File: src/rtl/uart_pkg.sv
// Shared UART definitions: line levels, data width and transmit FSM states.
package uart_pkg;

  localparam int unsigned DATA_BITS = 8;
  localparam logic        START_BIT = 1'b0;
  localparam logic        STOP_BIT  = 1'b1;

  typedef enum logic [2:0] {
    IDLE,
    START,
    DATA,
    PARITY,
    STOP
  } tx_state_t;

endpackage

File: src/rtl/uart_tx_fifo.sv
// Synchronous transmit FIFO with a show-ahead read port and registered full/empty flags.
module uart_tx_fifo
  import uart_pkg::*;
#(
  parameter int unsigned FIFO_DEPTH = 8
) (
  input  logic                 clk,
  input  logic                 reset,
  input  logic                 wr_en,
  input  logic [DATA_BITS-1:0] din,
  input  logic                 rd_en,
  output logic [DATA_BITS-1:0] dout,
  output logic                 full,
  output logic                 empty
);

  localparam int unsigned AW = $clog2(FIFO_DEPTH);

  logic [DATA_BITS-1:0] mem [FIFO_DEPTH];
  logic [AW:0]          wr_ptr, rd_ptr, wr_ptr_n, rd_ptr_n;
  logic                 do_wr, do_rd;

  assign do_wr = wr_en && !full;
  assign do_rd = rd_en && !empty;
  assign dout  = mem[rd_ptr[AW-1:0]];

  always_comb begin
    wr_ptr_n = wr_ptr + {{AW{1'b0}}, do_wr};
    rd_ptr_n = rd_ptr + {{AW{1'b0}}, do_rd};
  end

  // Flags are computed from the next pointers so they change on the same edge as the level.
  always_ff @(posedge clk) begin
    if (!reset) begin
      wr_ptr <= '0;
      rd_ptr <= '0;
      full   <= 1'b0;
      empty  <= 1'b1;
    end else begin
      wr_ptr <= wr_ptr_n;
      rd_ptr <= rd_ptr_n;
      full   <= (wr_ptr_n[AW] != rd_ptr_n[AW]) && (wr_ptr_n[AW-1:0] == rd_ptr_n[AW-1:0]);
      empty  <= (wr_ptr_n == rd_ptr_n);
    end
  end

  always_ff @(posedge clk) begin
    if (do_wr) mem[wr_ptr[AW-1:0]] <= din;
  end

endmodule

File: src/rtl/uart_tx_top.sv
// UART transmitter: FIFO-fed 8-bit frames with optional per-frame parity and one stop bit.
module uart_tx_top
  import uart_pkg::*;
#(
  parameter int unsigned CLKS_PER_BIT = 7,
  parameter int unsigned FIFO_DEPTH   = 8
) (
  input  logic       clk,
  input  logic       reset,
  input  logic       wr_en,
  input  logic [7:0] d_in,
  input  logic       parity_en,
  input  logic       parity_odd,
  output logic       tx,
  output logic       tx_full,
  output logic       tx_busy
);

  localparam int unsigned     BW       = $clog2(CLKS_PER_BIT);
  localparam logic [BW-1:0]   BAUD_MAX = BW'(CLKS_PER_BIT - 1);
  localparam logic [2:0]      LAST_BIT = 3'(DATA_BITS - 1);

  tx_state_t            state, state_n;
  logic [BW-1:0]        baud_cnt, baud_n;
  logic [2:0]           bit_cnt, bit_n;
  logic [DATA_BITS-1:0] shift, shift_n;
  logic                 par_en_q, par_en_n;
  logic                 par_bit_q, par_bit_n;
  logic                 tx_n, pop, baud_last;
  logic [DATA_BITS-1:0] fifo_dout;
  logic                 fifo_empty;

  uart_tx_fifo #(
    .FIFO_DEPTH(FIFO_DEPTH)
  ) u_fifo (
    .clk   (clk),
    .reset (reset),
    .wr_en (wr_en),
    .din   (d_in),
    .rd_en (pop),
    .dout  (fifo_dout),
    .full  (tx_full),
    .empty (fifo_empty)
  );

  assign baud_last = (baud_cnt == BAUD_MAX);

  always_comb begin
    state_n   = state;
    baud_n    = baud_last ? '0 : baud_cnt + 1'b1;
    bit_n     = bit_cnt;
    shift_n   = shift;
    par_en_n  = par_en_q;
    par_bit_n = par_bit_q;
    pop       = 1'b0;
    tx_n      = STOP_BIT;
    unique case (state)
      IDLE: begin
        baud_n = '0;
        if (!fifo_empty) begin
          pop     = 1'b1;
          state_n = START;
        end
      end
      START: begin
        tx_n = START_BIT;
        if (baud_last) state_n = DATA;
      end
      DATA: begin
        tx_n = shift[0];
        if (baud_last) begin
          shift_n = shift >> 1;
          bit_n   = bit_cnt + 3'd1;
          if (bit_cnt == LAST_BIT) state_n = par_en_q ? PARITY : STOP;
        end
      end
      PARITY: begin
        tx_n = par_bit_q;
        if (baud_last) state_n = STOP;
      end
      STOP: begin
        tx_n = STOP_BIT;
        if (baud_last) begin
          if (!fifo_empty) begin
            pop     = 1'b1;
            state_n = START;
          end else begin
            state_n = IDLE;
          end
        end
      end
      default: state_n = IDLE;
    endcase
    // Parity is resolved at load time since the shift register is consumed during DATA.
    if (pop) begin
      shift_n   = fifo_dout;
      par_en_n  = parity_en;
      par_bit_n = (^fifo_dout) ^ parity_odd;
    end
  end

  always_ff @(posedge clk) begin
    if (!reset) begin
      state     <= IDLE;
      baud_cnt  <= '0;
      bit_cnt   <= '0;
      shift     <= '0;
      par_en_q  <= 1'b0;
      par_bit_q <= 1'b0;
      tx        <= STOP_BIT;
      tx_busy   <= 1'b0;
    end else begin
      state     <= state_n;
      baud_cnt  <= baud_n;
      bit_cnt   <= bit_n;
      shift     <= shift_n;
      par_en_q  <= par_en_n;
      par_bit_q <= par_bit_n;
      tx        <= tx_n;
      tx_busy   <= (state_n != IDLE);
    end
  end

endmodule

File: config.mk
export PLATFORM = ihp-sg13g2
export DESIGN_NAME = uart_tx_top
export DESIGN_NICKNAME = d
export VERILOG_FILES = /design/src/rtl/uart_pkg.sv /design/src/rtl/uart_tx_fifo.sv /design/src/rtl/uart_tx_top.sv
export SDC_FILE = /design/constraint.sdc
export NUM_CORES = 1
export LEC_CHECK = 0
export CORE_MARGIN = 20
export CORE_UTILIZATION = 38
export CTS_BUF_LIST = sg13g2_buf_2 sg13g2_buf_4 sg13g2_buf_8
export CTS_CLUSTER_DIAMETER = 120
export DETAILED_ROUTE_END_ITERATION = 10
export DONT_BUFFER_PORTS = 1
export PLACE_DENSITY = 0.55
export SLEW_MARGIN = 10
export SYNTH_ARGS = -nofsm -noshare
export SYNTH_HDL_FRONTEND = slang
export SYNTH_HIERARCHICAL = 1
export SYNTH_SLANG_ARGS = --single-unit
File: constraint.sdc
create_clock -name clk -period 1.6 [get_ports clk]
set_input_delay 0 -clock clk [delete_from_list [all_inputs] [get_ports clk]]
set_output_delay 0 -clock clk [all_outputs]
set_load 0.01 [all_outputs]
# After elaboration in Yosys (flattened, before gate mapping)
# Memory sizes are Yosys's and may differ from the RTL's. A register that Yosys moved wholly into a read port is not among the register bits.
# Index checks and enable logic that the tools add are counted.
[totals] reg_bits=31 mem_bits_rw=64 in_bits=13 output_inout_bits=3 word_cells=60 memories=1
[classes] n_addsub=4 n_eq_ne=9 muxes=19 n_bitwise=2 reduce_logical=13
[memory_table] memory="u_fifo.mem" words=8 width=8 rd=1 rd_ports_with_merged_regs=1 wr=1 line="uart_tx_fifo.sv:19" text="logic [DATA_BITS-1:0] mem [FIFO_DEPTH];"
[op_table] operator="two-way mux 3 bit" n=8
[op_table] operator="two-way mux 8 bit" n=3
[op_table] operator="case mux 3 bit (5 select lines)" n=1
[op_table] operator="equality test 3 bit, second input constant" n=3
[op_table] operator="adder 4 x 1 -> 4 bit" n=2
[op_table] operator="parity 8 bit" n=1
[op_table] operator="adder 3 x 1 -> 3 bit, second input constant" n=2
[op_table] operator="equality test 3 x 2 -> 1 bit, second input constant" n=2
[op_table] operator="two-way mux 1 bit" n=5
[op_table] operator="equality test 4 bit" n=1
[op_table] operator="AND reduction 2 bit" n=2
[op_table] operator="nonzero test 2 bit" n=2
[op_table] operator="equality test 3 x 1 -> 1 bit, second input constant" n=1
[op_table] operator="equality test 3 bit" n=1
[op_table] operator="logical AND 1 bit" n=3
[op_table] operator="logical NOT 3 bit" n=1
[op_table] operator="case mux 1 bit (3 select lines)" n=1
[op_table] operator="nonzero test 3 bit" n=1
[op_table] operator="OR reduction 3 bit" n=1
[op_table] operator="logical NOT 1 bit" n=2
[op_table] operator="case mux 1 bit (2 select lines)" n=1
[op_table] operator="inequality test 1 bit" n=1
[op_table] operator="inverter 1 bit" n=1
[op_table] operator="XOR 1 bit" n=1

# Depth between registers and ports, before layout
# Gate-level depths: netlist of the first run.
[depth] ltp_word=7 ltp_mapped=10 mapped_depth_nobuf=9

# Cells and area by module
# The synthesis of the first run kept the hierarchy.
[by_module_without_submodules] mod="uart_tx_fifo" instances=1 cells_per_inst=226 area_each_um2=6319.5 seq_area_each_um2=3625.2
[by_module_without_submodules] mod="uart_tx_top" instances=1 cells_per_inst=126 area_each_um2=2041.2 seq_area_each_um2=1028.8

# Worst setup path before layout of the first run
# OpenSTA, ideal clock, no wires.
[synth_path] kind="register to register" start="register, netlist name u_fifo/rd_ptr[2]" end="register par_bit_q" setup_time_ns=0.118 arrival_ns=1.489 path_slack_ns=-0.007 stages_incl_launch_ff=10 n_path_buf=2 synth_period_minus_slack_ns=1.607 path_cell_list="dfrbpq_1 buf_2 buf_2 mux4_1 mux2_1 xnor2_1 xnor2_1 xnor2_1 mux2_1 nand2_1"
[synth_lines] element="end signal, assigned" line="uart_tx_top.sv:118" text="par_bit_q <= par_bit_n;"
[synth_lines] element="end, declared" line="uart_tx_top.sv:28" text="logic par_bit_q, par_bit_n;"

==> results of run 1 <==
## stage by stage
| step | hold WS [ps] | cell area [um^2] | total power [mW] |
|---|---|---|---|
| 6_report | 72.0 | 9720 | 6.18 |
| 5_1_grt | 99.6 | 9720 | 6.44 |
| 4_1_cts | 59.7 | 9650 | 6.23 |
| 3_5_place_dp | 110 | 9080 | 4.84 |
| 3_3_place_gp | 107 | 9080 | 4.82 |
| 2_1_floorplan | 90.5 | 9040 | 4.66 |
## registers in the layout (all words and copies together), names as in the netlist
register / count
u_fifo/mem: 64
shift: 8
u_fifo/rd_ptr: 4
u_fifo/wr_ptr: 4
baud_cnt: 3
bit_cnt: 3
state: 3
par_bit_q: 1
par_en_q: 1
tx: 1
tx_busy: 1
u_fifo/empty: 1
u_fifo/full: 1
## synth_stat cells, types with 4 or more instances
cell,number
a21oi_1,15
buf_1,5
inv_1,8
nor2_1,16
mux2_2,8
buf_8,4
buf_2,6
dfrbpq_1,95
nand2b_1,13
nand3_1,5
mux2_1,65
xor2_1,6
nor3_2,4
o21ai_1,19
nand3b_1,6
xnor2_1,18
nor2b_1,4
nand2_1,8
and2_1,6
mux4_1,16
## final timing paths
path / start / to / slack [ps] / cells after the start
worst max register to register: u_fifo/rd_ptr[2] / par_bit_q / 120 / 8
worst min register to register: par_bit_q / par_bit_q / 300 / 2
worst min-delay path: wr_en / u_fifo/wr_ptr[2] / 70 / 4
worst max-delay path: u_fifo/rd_ptr[2] / par_bit_q / 120 / 8
## layout make-up
cell class                      count  area [um^2]
Clock inverter                      1         5.44
Fill cell                        1223        11500
Multi-Input combinational cell    228         3430
Tie cell                           95          689
Inverter                           11         68.9
Timing Repair Buffer               41          464
Sequential cell                    95         4660
Clock buffer                       17          401
## routing by layer
layer   vias up  track usage
Metal3       22       0.0826
Metal4        0     0.000125
Metal1     1527            -
Metal5        -            0
Metal2     1241        0.126
## cells by family (layout without fill, tap and decap cells)
family,count (synthesis),count (layout),synth area share
flops,95,95,0.557
mux,89,89,0.233
simple gates,76,76,0.0907
compound gates,39,39,0.0445
buf+inv,27,70,0.0317
xor+xnor,24,24,0.0417
other cells,2,95,0.00174
## placed cells by master, fill, tap and decap left out, types with 3 or more instances in the layout
cell type      instances
buf_8                 20
nand3b_1               6
nand2b_1              13
xor2_1                 6
nor4_2                 3
nand2_1                8
nor3_1                 3
nor2b_1                3
tiehi                 95
dlygate4sd3_1         10
mux2_2                 8
buf_2                 11
buf_1                 16
nand3_1                5
mux2_1                65
mux4_1                16
o21ai_1               19
xnor2_1               18
a21oi_1               15
and2_1                 6
nor3_2                 4
inv_1                  9
dfrbpq_1              93
nor2_1                16
## repair_timing
item                       CTS  global route
setup buffers                0             3
hold buffers                10             0
setup endpoints to repair    0             2
hold endpoints to repair    88             0
resized for setup            0             4
## worst max-delay path, cell delays in order, from the launching register on
cell,delay (ps)
dfrbpq_1,210
buf_2,200
mux4_1,270
mux2_1,140
xnor2_1,100
xnor2_1,120
xnor2_1,110
mux2_1,180
nand2_1,30
## power by group
part	total [mW]	internal, mW	switching (mW)
sequential	3.99	3.82	0.166
clock	1.35	0.775	0.569
combinational	0.850	0.524	0.326
total	6.18	5.12	1.06
==> impl_metrics.csv, run 1 <==
group,metric,value,unit
outcome,outcome,"complete, but fails checks",
outcome,violations,"fanout limit",
clock_tree,htree_levels,4,
floorplanning,rows,38,
global_routing,grt_start_max_net_pins,20,
global_routing,grt_pass1_wl,20500,um
synthesis,ys_seq_elements,95,
floorplanning,die-area,35500,um^2
clock_tree,cts.path.max_buffers,2,
layout,drive_above_1_share,0.117,
synthesis,synth_seq_area_share,0.557,
clock_tree,clock_latency,230,ps
synthesis,synth_area_leaders,"dfrbpq_1, mux2_1, mux4_1, xnor2_1, o21ai_1",
floorplanning,die_height,188,um
routing,via_per_inst,5.72,
sta,tns,0,ps
placement,portBuffers,0,
floorplanning,num_io_pins,16,
routing,dr.first_iter.drc_count,118,
routing,firstDrtPassIters,4,
critical_path,critPathCaptureType,"register",
sta,post-route-period-util,0.926,
critical_path,worstSetupPathType,"reg -> reg",
sta,slew_violations,0,
power_and_ir_drop,pwr_density_cell,636,nW/um^2
synthesis,ys.flop_type,"dfrbpq_1",
power_and_ir_drop,p_leak,773,nW
sta,slew_headroom,0.893,
sta,drv_fanout,1,
synthesis,synth_cells,352,
synthesis,syn_area,8360,um^2
clock_tree,root_buffer,"buf_8",
layout,area_delta_synth_final,16.2,%
layout,fin_util,0.458,
layout,stdcell_count,488,
routing,wl_metal4,98,um
clock_tree,clkTransAtPathRegs,30,ps
sta,tightestPinTransition,269,ps
synthesis,synth.avg_cell_area,23.8,um^2
clock_tree,cts_tree,"done",
sta,hold_viol_final,0,
sta,worst_slack,118,ps
clock_tree,clock-sinks,95,
placement,dp_cells,454,
placement,dpl.hpwl,9070,um
routing,vias,2790,
placement,gp_congestion,0.486,
synthesis,yosys.cell_types.count,36,
critical_path,cp-start-kind,"register",
floorplanning,start_util,0.394,
routing,drt_wl_total,12900,um
floorplanning,num_tap_cells,0,
sta,fmax,675,MHz
sta,finClkSkew,2.74,ps
routing,top_layer_used,"Metal4",
synthesis,synth_top_cell_by_area,"dfrbpq_1",
floorplanning,core,21200,um^2
global_routing,grt_pass1_vias,3071,
critical_path,cp.required,1710,ps
synthesis,synth_top_area_share,0.557,
layout,n_antenna_cell,0,
routing,avgRoutedWirePerCell,26.5,um
critical_path,arrival,1590,ps
routing,wl_metal3,5680,um
layout,nets,502,
routing,drcViolationCount,0,
power_and_ir_drop,peakVddDrop,11.2,mV
global_routing,antenna_found_initial,0,
global_routing,grtUsageTotal,0.0511,
floorplanning,die_x,188,um
clock_tree,cts_buffers,17,
critical_path,crit_fanout,6,
routing,wl_metal2,7140,um
synthesis,yosys_warnings,4,
global_routing,grt.overflow.total,0,
worst_hold_path,hold_path_class,"in -> reg",
routing,route.antenna.remaining_nets,0,
sta,fin_crit,1480,ps
sta,setup_viol,0,
job,maxCapViolations,0,
placement,pre_cts_ws,58.5,ps
(Power assumes the default switching activity.)
==> run 2: changes to the inputs <==
PLACE_DENSITY = 0.53   (was 0.55)
clock period = 1.75 ns   (was 1.6 ns; I/O delays follow)
==> impl_metrics.csv, run 2 (same netlist as run 1, synthesis figures left out) <==
group,metric,value,unit
outcome,outcome,"complete, but fails checks",
outcome,violations,"fanout limit",
clock_tree,clkTransAtPathRegs,30,ps
layout,final_cell_mix,"dfrbpq_1, tiehi, mux2_1, o21ai_1, xnor2_1",
sta,setup_viol,0,
power_and_ir_drop,switchingPower,0.971,mW
power_and_ir_drop,pwr-share-comb,0.134,
power_and_ir_drop,pwr-share-clk,0.219,
routing,firstDrtPassIters,4,
clock_tree,clock-sinks,95,
global_routing,grt.overflow.total,0,
power_and_ir_drop,p_leak,776,nW
sta,slew_headroom,0.860,
global_routing,grt_pass1_wl,20500,um
clock_tree,cts_buffers,17,
clock_tree,cts.repair.resized,0,
layout,final-seq-area,4650,um^2
sta,hold_viol_final,0,
sta,fmax,633,MHz
sta,finClkSkew,8.62,ps
routing,avgRoutedWirePerCell,26.7,um
global_routing,grt_start_max_net_pins,20,
critical_path,startpoint,"baud_cnt[0]",
global_routing,grtUsageTotal,0.0519,
placement,dp_cells,452,
floorplanning,num_io_pins,16,
floorplanning,die_x,188,um
clock_tree,htree_levels,4,
clock_tree,clock_latency,230,ps
placement,gp_congestion,0.486,
floorplanning,rows,38,
routing,drt_wl_total,12900,um
sta,hold-worst-slack,32.6,ps
global_routing,antenna_found_initial,0,
critical_path,arrival,1690,ps
layout,area_delta_synth_final,15.1,%
routing,via_per_inst,5.68,
floorplanning,core,21200,um^2
layout,largest_reg_flops,64,
critical_path,endpoint,"u_fifo/full",
sta,post-route-period-util,0.902,
power_and_ir_drop,p_seq_frac,0.647,
critical_path,rr_endpoint,"u_fifo/full",
routing,route.antenna.remaining_nets,0,
critical_path,rr_startpoint,"baud_cnt[0]",
layout,nets,497,
layout,finalInstanceArea,9620,um^2
placement,place_area,9030,um^2
clock_tree,post-cts-setup-buffer-count,0,
floorplanning,num_tap_cells,0,
clock_tree,cts.path.max_buffers,2,
layout,multi_input_area,3430,um^2
critical_path,critPathCaptureType,"register",
clock_tree,root_buffer,"buf_8",
sta,drv_fanout,1,
routing,drcViolationCount,0,
power_and_ir_drop,intPower,4.67,mW
power_and_ir_drop,switching_share,0.172,
sta,rsz0062_at_grt,"no",
job,maxCapViolations,0,
global_routing,grt_pass1_vias,3028,
worst_hold_path,hold_path_class,"in -> reg",
placement,portBuffers,0,
sta,slew_violations,0,
sta,tns,0,ps
critical_path,ff2ff_setup_slack,170,ps
floorplanning,die-area,35500,um^2
critical_path,cp-start-kind,"register",
placement,dpl.hpwl,8990,um
critical_path,reg2reg_depth,9,
placement,pre_cts_ws,188,ps
layout,drive_above_1_share,0.101,
layout,stdcell_count,483,
layout,nFillCells,1224,
floorplanning,start_util,0.394,
power_and_ir_drop,pwr_density_cell,586,nW/um^2
power_and_ir_drop,p_total,5.64,mW
routing,vias,2744,
sta,fin_crit,1580,ps
critical_path,cp.required,1860,ps
routing,dr.first_iter.drc_count,113,
layout,fin_util,0.453,
sta,tightestPinTransition,352,ps
power_and_ir_drop,peakVddDrop,4.95,mV
critical_path,worstSetupPathType,"reg -> reg",
worst_hold_path,holdPathStages,4,
floorplanning,die_height,188,um
layout,n_antenna_cell,0,
clock_tree,cts_tree,"done",
sta,worst_slack,171,ps
critical_path,crit_fanout,7,
run 2: cell types whose count changed in the layout (fill, tap and decap cells not counted):
cell      previous run  this run
buf_2               11         8
buf_8               20        17
dfrbpq_1            93        95
dfrbpq_2             2         0
buf_4                1         2
inv_2                2         3
inv_4                1         0
nor2b_1              3         4
nor2b_2              1         0
run 2: final cells by class:
| class | count | area share |
|---|---|---|
| sequential | 95 | 0.484 |
| multi-input combinational | 228 | 0.356 |
| tie | 95 | 0.0716 |
| clock buffer | 17 | 0.0417 |
| timing repair buffer | 36 | 0.0396 |
| inverter | 11 | 0.00679 |
| clock inverter | 1 | 0.000566 |
run 2: critical path: stages, from the launching register on:
cell      delay (ps)
dfrbpq_1         210
nand3b_1         140
nand2_1           70
nand2b_1          90
inv_2             90
nand3b_1         220
nor2_1           190
a22oi_1           90
a221oi_1         200
and3_1           160
run 2: power by group through the flow:
stage	clock network, mW	registers [mW]	logic, mW
finish	1.23	3.65	0.758
global route	1.34	3.68	0.833
CTS	1.27	3.65	0.765
detailed placement	0	3.68	0.728
global placement	0	3.68	0.717
floorplan	0	3.61	0.649
run 2: how the worst min path moves through the flow:
stage | from | end | slack (ps)
final | wr_en | u_fifo/wr_ptr[2] | 30
after global routing | wr_en | u_fifo/wr_ptr[2] | 30
after CTS | wr_en | u_fifo/wr_ptr[2] | 20
after detailed placement | reset | u_fifo/full | 110
after global placement | reset | state[2] | 110
after floorplan | reset | u_fifo/full | 90
run 2: layer usage:
layer,global-route usage,routed length [um]
Metal5,0,0
Metal2,0.129,7160
Metal3,0.0831,5620
Metal4,0.000752,97
run 2: what timing repair did:
action,CTS,global route
hold endpoints to repair,89,0
hold buffers,10,0
endpoints found under the setup margin,0,0
==> run 3: changes to the inputs <==
CORE_UTILIZATION = 60   (was 38)
PLACE_DENSITY = 0.79   (was 0.53)
==> impl_metrics.csv, run 3 (same netlist as run 1, synthesis figures left out) <==
group,metric,value,unit
layout,final_cell_mix,"dfrbpq_1, tiehi, mux2_1, buf_1, o21ai_1",
sta,fmax,638,MHz
sta,drv_fanout,1,
critical_path,critPathCaptureType,"register",
power_and_ir_drop,p_leak,291,nW
critical_path,startpoint,"u_fifo/rd_ptr[0]",
floorplanning,start_util,0.627,
layout,nFillCells,556,
layout,n_antenna_cell,0,
floorplanning,die_x,158,um
routing,vias,2806,
routing,dr.first_iter.drc_count,94,
routing,via_per_inst,5.80,
sta,finClkSkew,2.87,ps
critical_path,cp.depth,8,
placement,portBuffers,0,
critical_path,critPathSlowestCell,"dfrbpq_1",
clock_tree,cts_tree,"done",
routing,route.antenna.remaining_nets,0,
critical_path,reg2reg_depth,8,
clock_tree,clkTransAtPathRegs,40,ps
critical_path,path_buf_inv,2,
critical_path,endpoint,"par_bit_q",
global_routing,grt_pass1_wl,19400,um
clock_tree,clock-sinks,95,
layout,area_delta_synth_final,15.2,%
floorplanning,num_tap_cells,0,
routing,drcViolationCount,0,
sta,slew_violations,0,
outcome,violations,"fanout limit",
floorplanning,num_io_pins,16,
sta,fin_crit,1570,ps
critical_path,ff2ff_setup_slack,180,ps
global_routing,grt.overflow.total,0,
placement,gp_congestion,0.466,
floorplanning,die_height,158,um
global_routing,top_usage_layer,"Metal2",
critical_path,rr_startpoint,"u_fifo/rd_ptr[0]",
routing,avgRoutedWirePerCell,25.1,um
global_routing,use_metal3,0.107,
routing,wl_metal3,5050,um
floorplanning,die-area,25000,um^2
sta,tns,0,ps
critical_path,cp_slowest_stage_delay,240,ps
layout,largest_reg_flops,64,
sta,tightestPinTransition,340,ps
job,maxCapViolations,0,
power_and_ir_drop,pwr_density_cell,583,nW/um^2
global_routing,grt_pass1_vias,3046,
routing,drt_wl_total,12100,um
floorplanning,rows,30,
clock_tree,clock_latency,330,ps
sta,hold_viol_final,0,
critical_path,crit_fanout,7,
sta,rsz0062_at_grt,"no",
sta,post-route-period-util,0.895,
critical_path,cp-start-kind,"register",
placement,dp_cells,452,
floorplanning,core,13300,um^2
critical_path,critPathTopFamily,"multiplexers",
worst_hold_path,hold_path_class,"in -> reg",
critical_path,cp.required,1970,ps
clock_tree,cts_buffers,17,
global_routing,grtUsagemetal2,0.180,
global_routing,grtUsageTotal,0.0696,
critical_path,rr_endpoint,"par_bit_q",
layout,drive_above_1_share,0.0909,
clock_tree,root_buffer,"buf_4",
placement,dpl.hpwl,8780,um
sta,setup_viol,0,
routing,firstDrtPassIters,4,
sta,slew_headroom,0.864,
clock_tree,htree_levels,4,
critical_path,cp_cell_sequence,"buf_1 -> buf_1 -> mux4_1 -> mux2_1 -> xnor2_1 -> xnor2_1 -> mux2_1 -> nand2_1",
power_and_ir_drop,peakVddDrop,6.30,mV
outcome,outcome,"complete, but fails checks",
routing,wl_metal4,102,um
layout,nets,498,
critical_path,arrival,1780,ps
routing,wl_metal2,6980,um
clock_tree,post-cts-setup-buffer-count,0,
global_routing,grtUsagemetal4,0,
global_routing,antenna_found_initial,0,
critical_path,worstSetupPathType,"reg -> reg",
layout,stdcell_count,484,
global_routing,grt_start_max_net_pins,20,
clock_tree,cts.repair.resized,0,
clock_tree,cts.path.max_buffers,2,
==> run 3: cell count changes in the layout (fill, tap and decap cells not counted), sizes merged <==
cell and delta:
dlygate4sd3 +1
==> run 3: what timing repair did <==
item / CTS / global route
setup endpoints to repair: 0 / 0
hold endpoints to repair: 95 / 0
hold buffers: 11 / 0
==> run 3: stage by stage <==
stage / hold slack (ps) / setup slack, ps / util / instance area (um^2) / power [mW]
after global routing: 100 / 42.6 / 0.722 / 9630 / 5.81
after CTS: 85.5 / 167 / 0.721 / 9610 / 5.64
after floorplan: 90.5 / 143 / - / 9040 / 4.26
after global placement: 103 / 219 / 0.677 / 9030 / 4.38
after detailed placement: 102 / 211 / 0.677 / 9030 / 4.42
final: 93.6 / 184 / 0.722 / 9630 / 5.61
==> run 3: tightest hold or removal path: cells and delay by family <==
family	cells	cell delay, ps
xor gates and xnor gates	3	240
muxes	1	110
and+or+nand+nor	1	40
==> run 3: final cells by class <==
cell class | instances | area, um^2 | share of cell area
clock buffer | 17 | 392 | 0.0407
sequential | 95 | 4650 | 0.483
tie | 95 | 689 | 0.0716
clock inverter | 1 | 5.44 | 0.000565
multi-input combinational | 228 | 3430 | 0.356
inverter | 11 | 65.3 | 0.00678
timing repair buffer | 37 | 397 | 0.0413
==> run 3: worst min path at each step <==
stage                from           to  slack [ps]  depth (start not counted)
2_1_floorplan       reset  u_fifo/full          90                          1
3_3_place_gp        reset     state[2]         100                          1
3_5_place_dp        reset  u_fifo/full         100                          1
4_1_cts        parity_odd    par_bit_q          90                          5
5_1_grt        parity_odd    par_bit_q         100                          5
6_report       parity_odd    par_bit_q          90                          5
==> run 3: report_power, final <==
group | total [mW] | internal (mW) | switching [mW]
clock network | 1.19 | 0.691 | 0.502
registers | 3.65 | 3.49 | 0.155
logic | 0.775 | 0.466 | 0.309
total | 5.61 | 4.65 | 0.966
==> run 3: metal layers <==
layer	share of wire	vias to the layer above
Metal5	0	-
Metal2	0.58	1273
Metal4	0.0084	0
Metal3	0.42	17
Metal1	-	1516
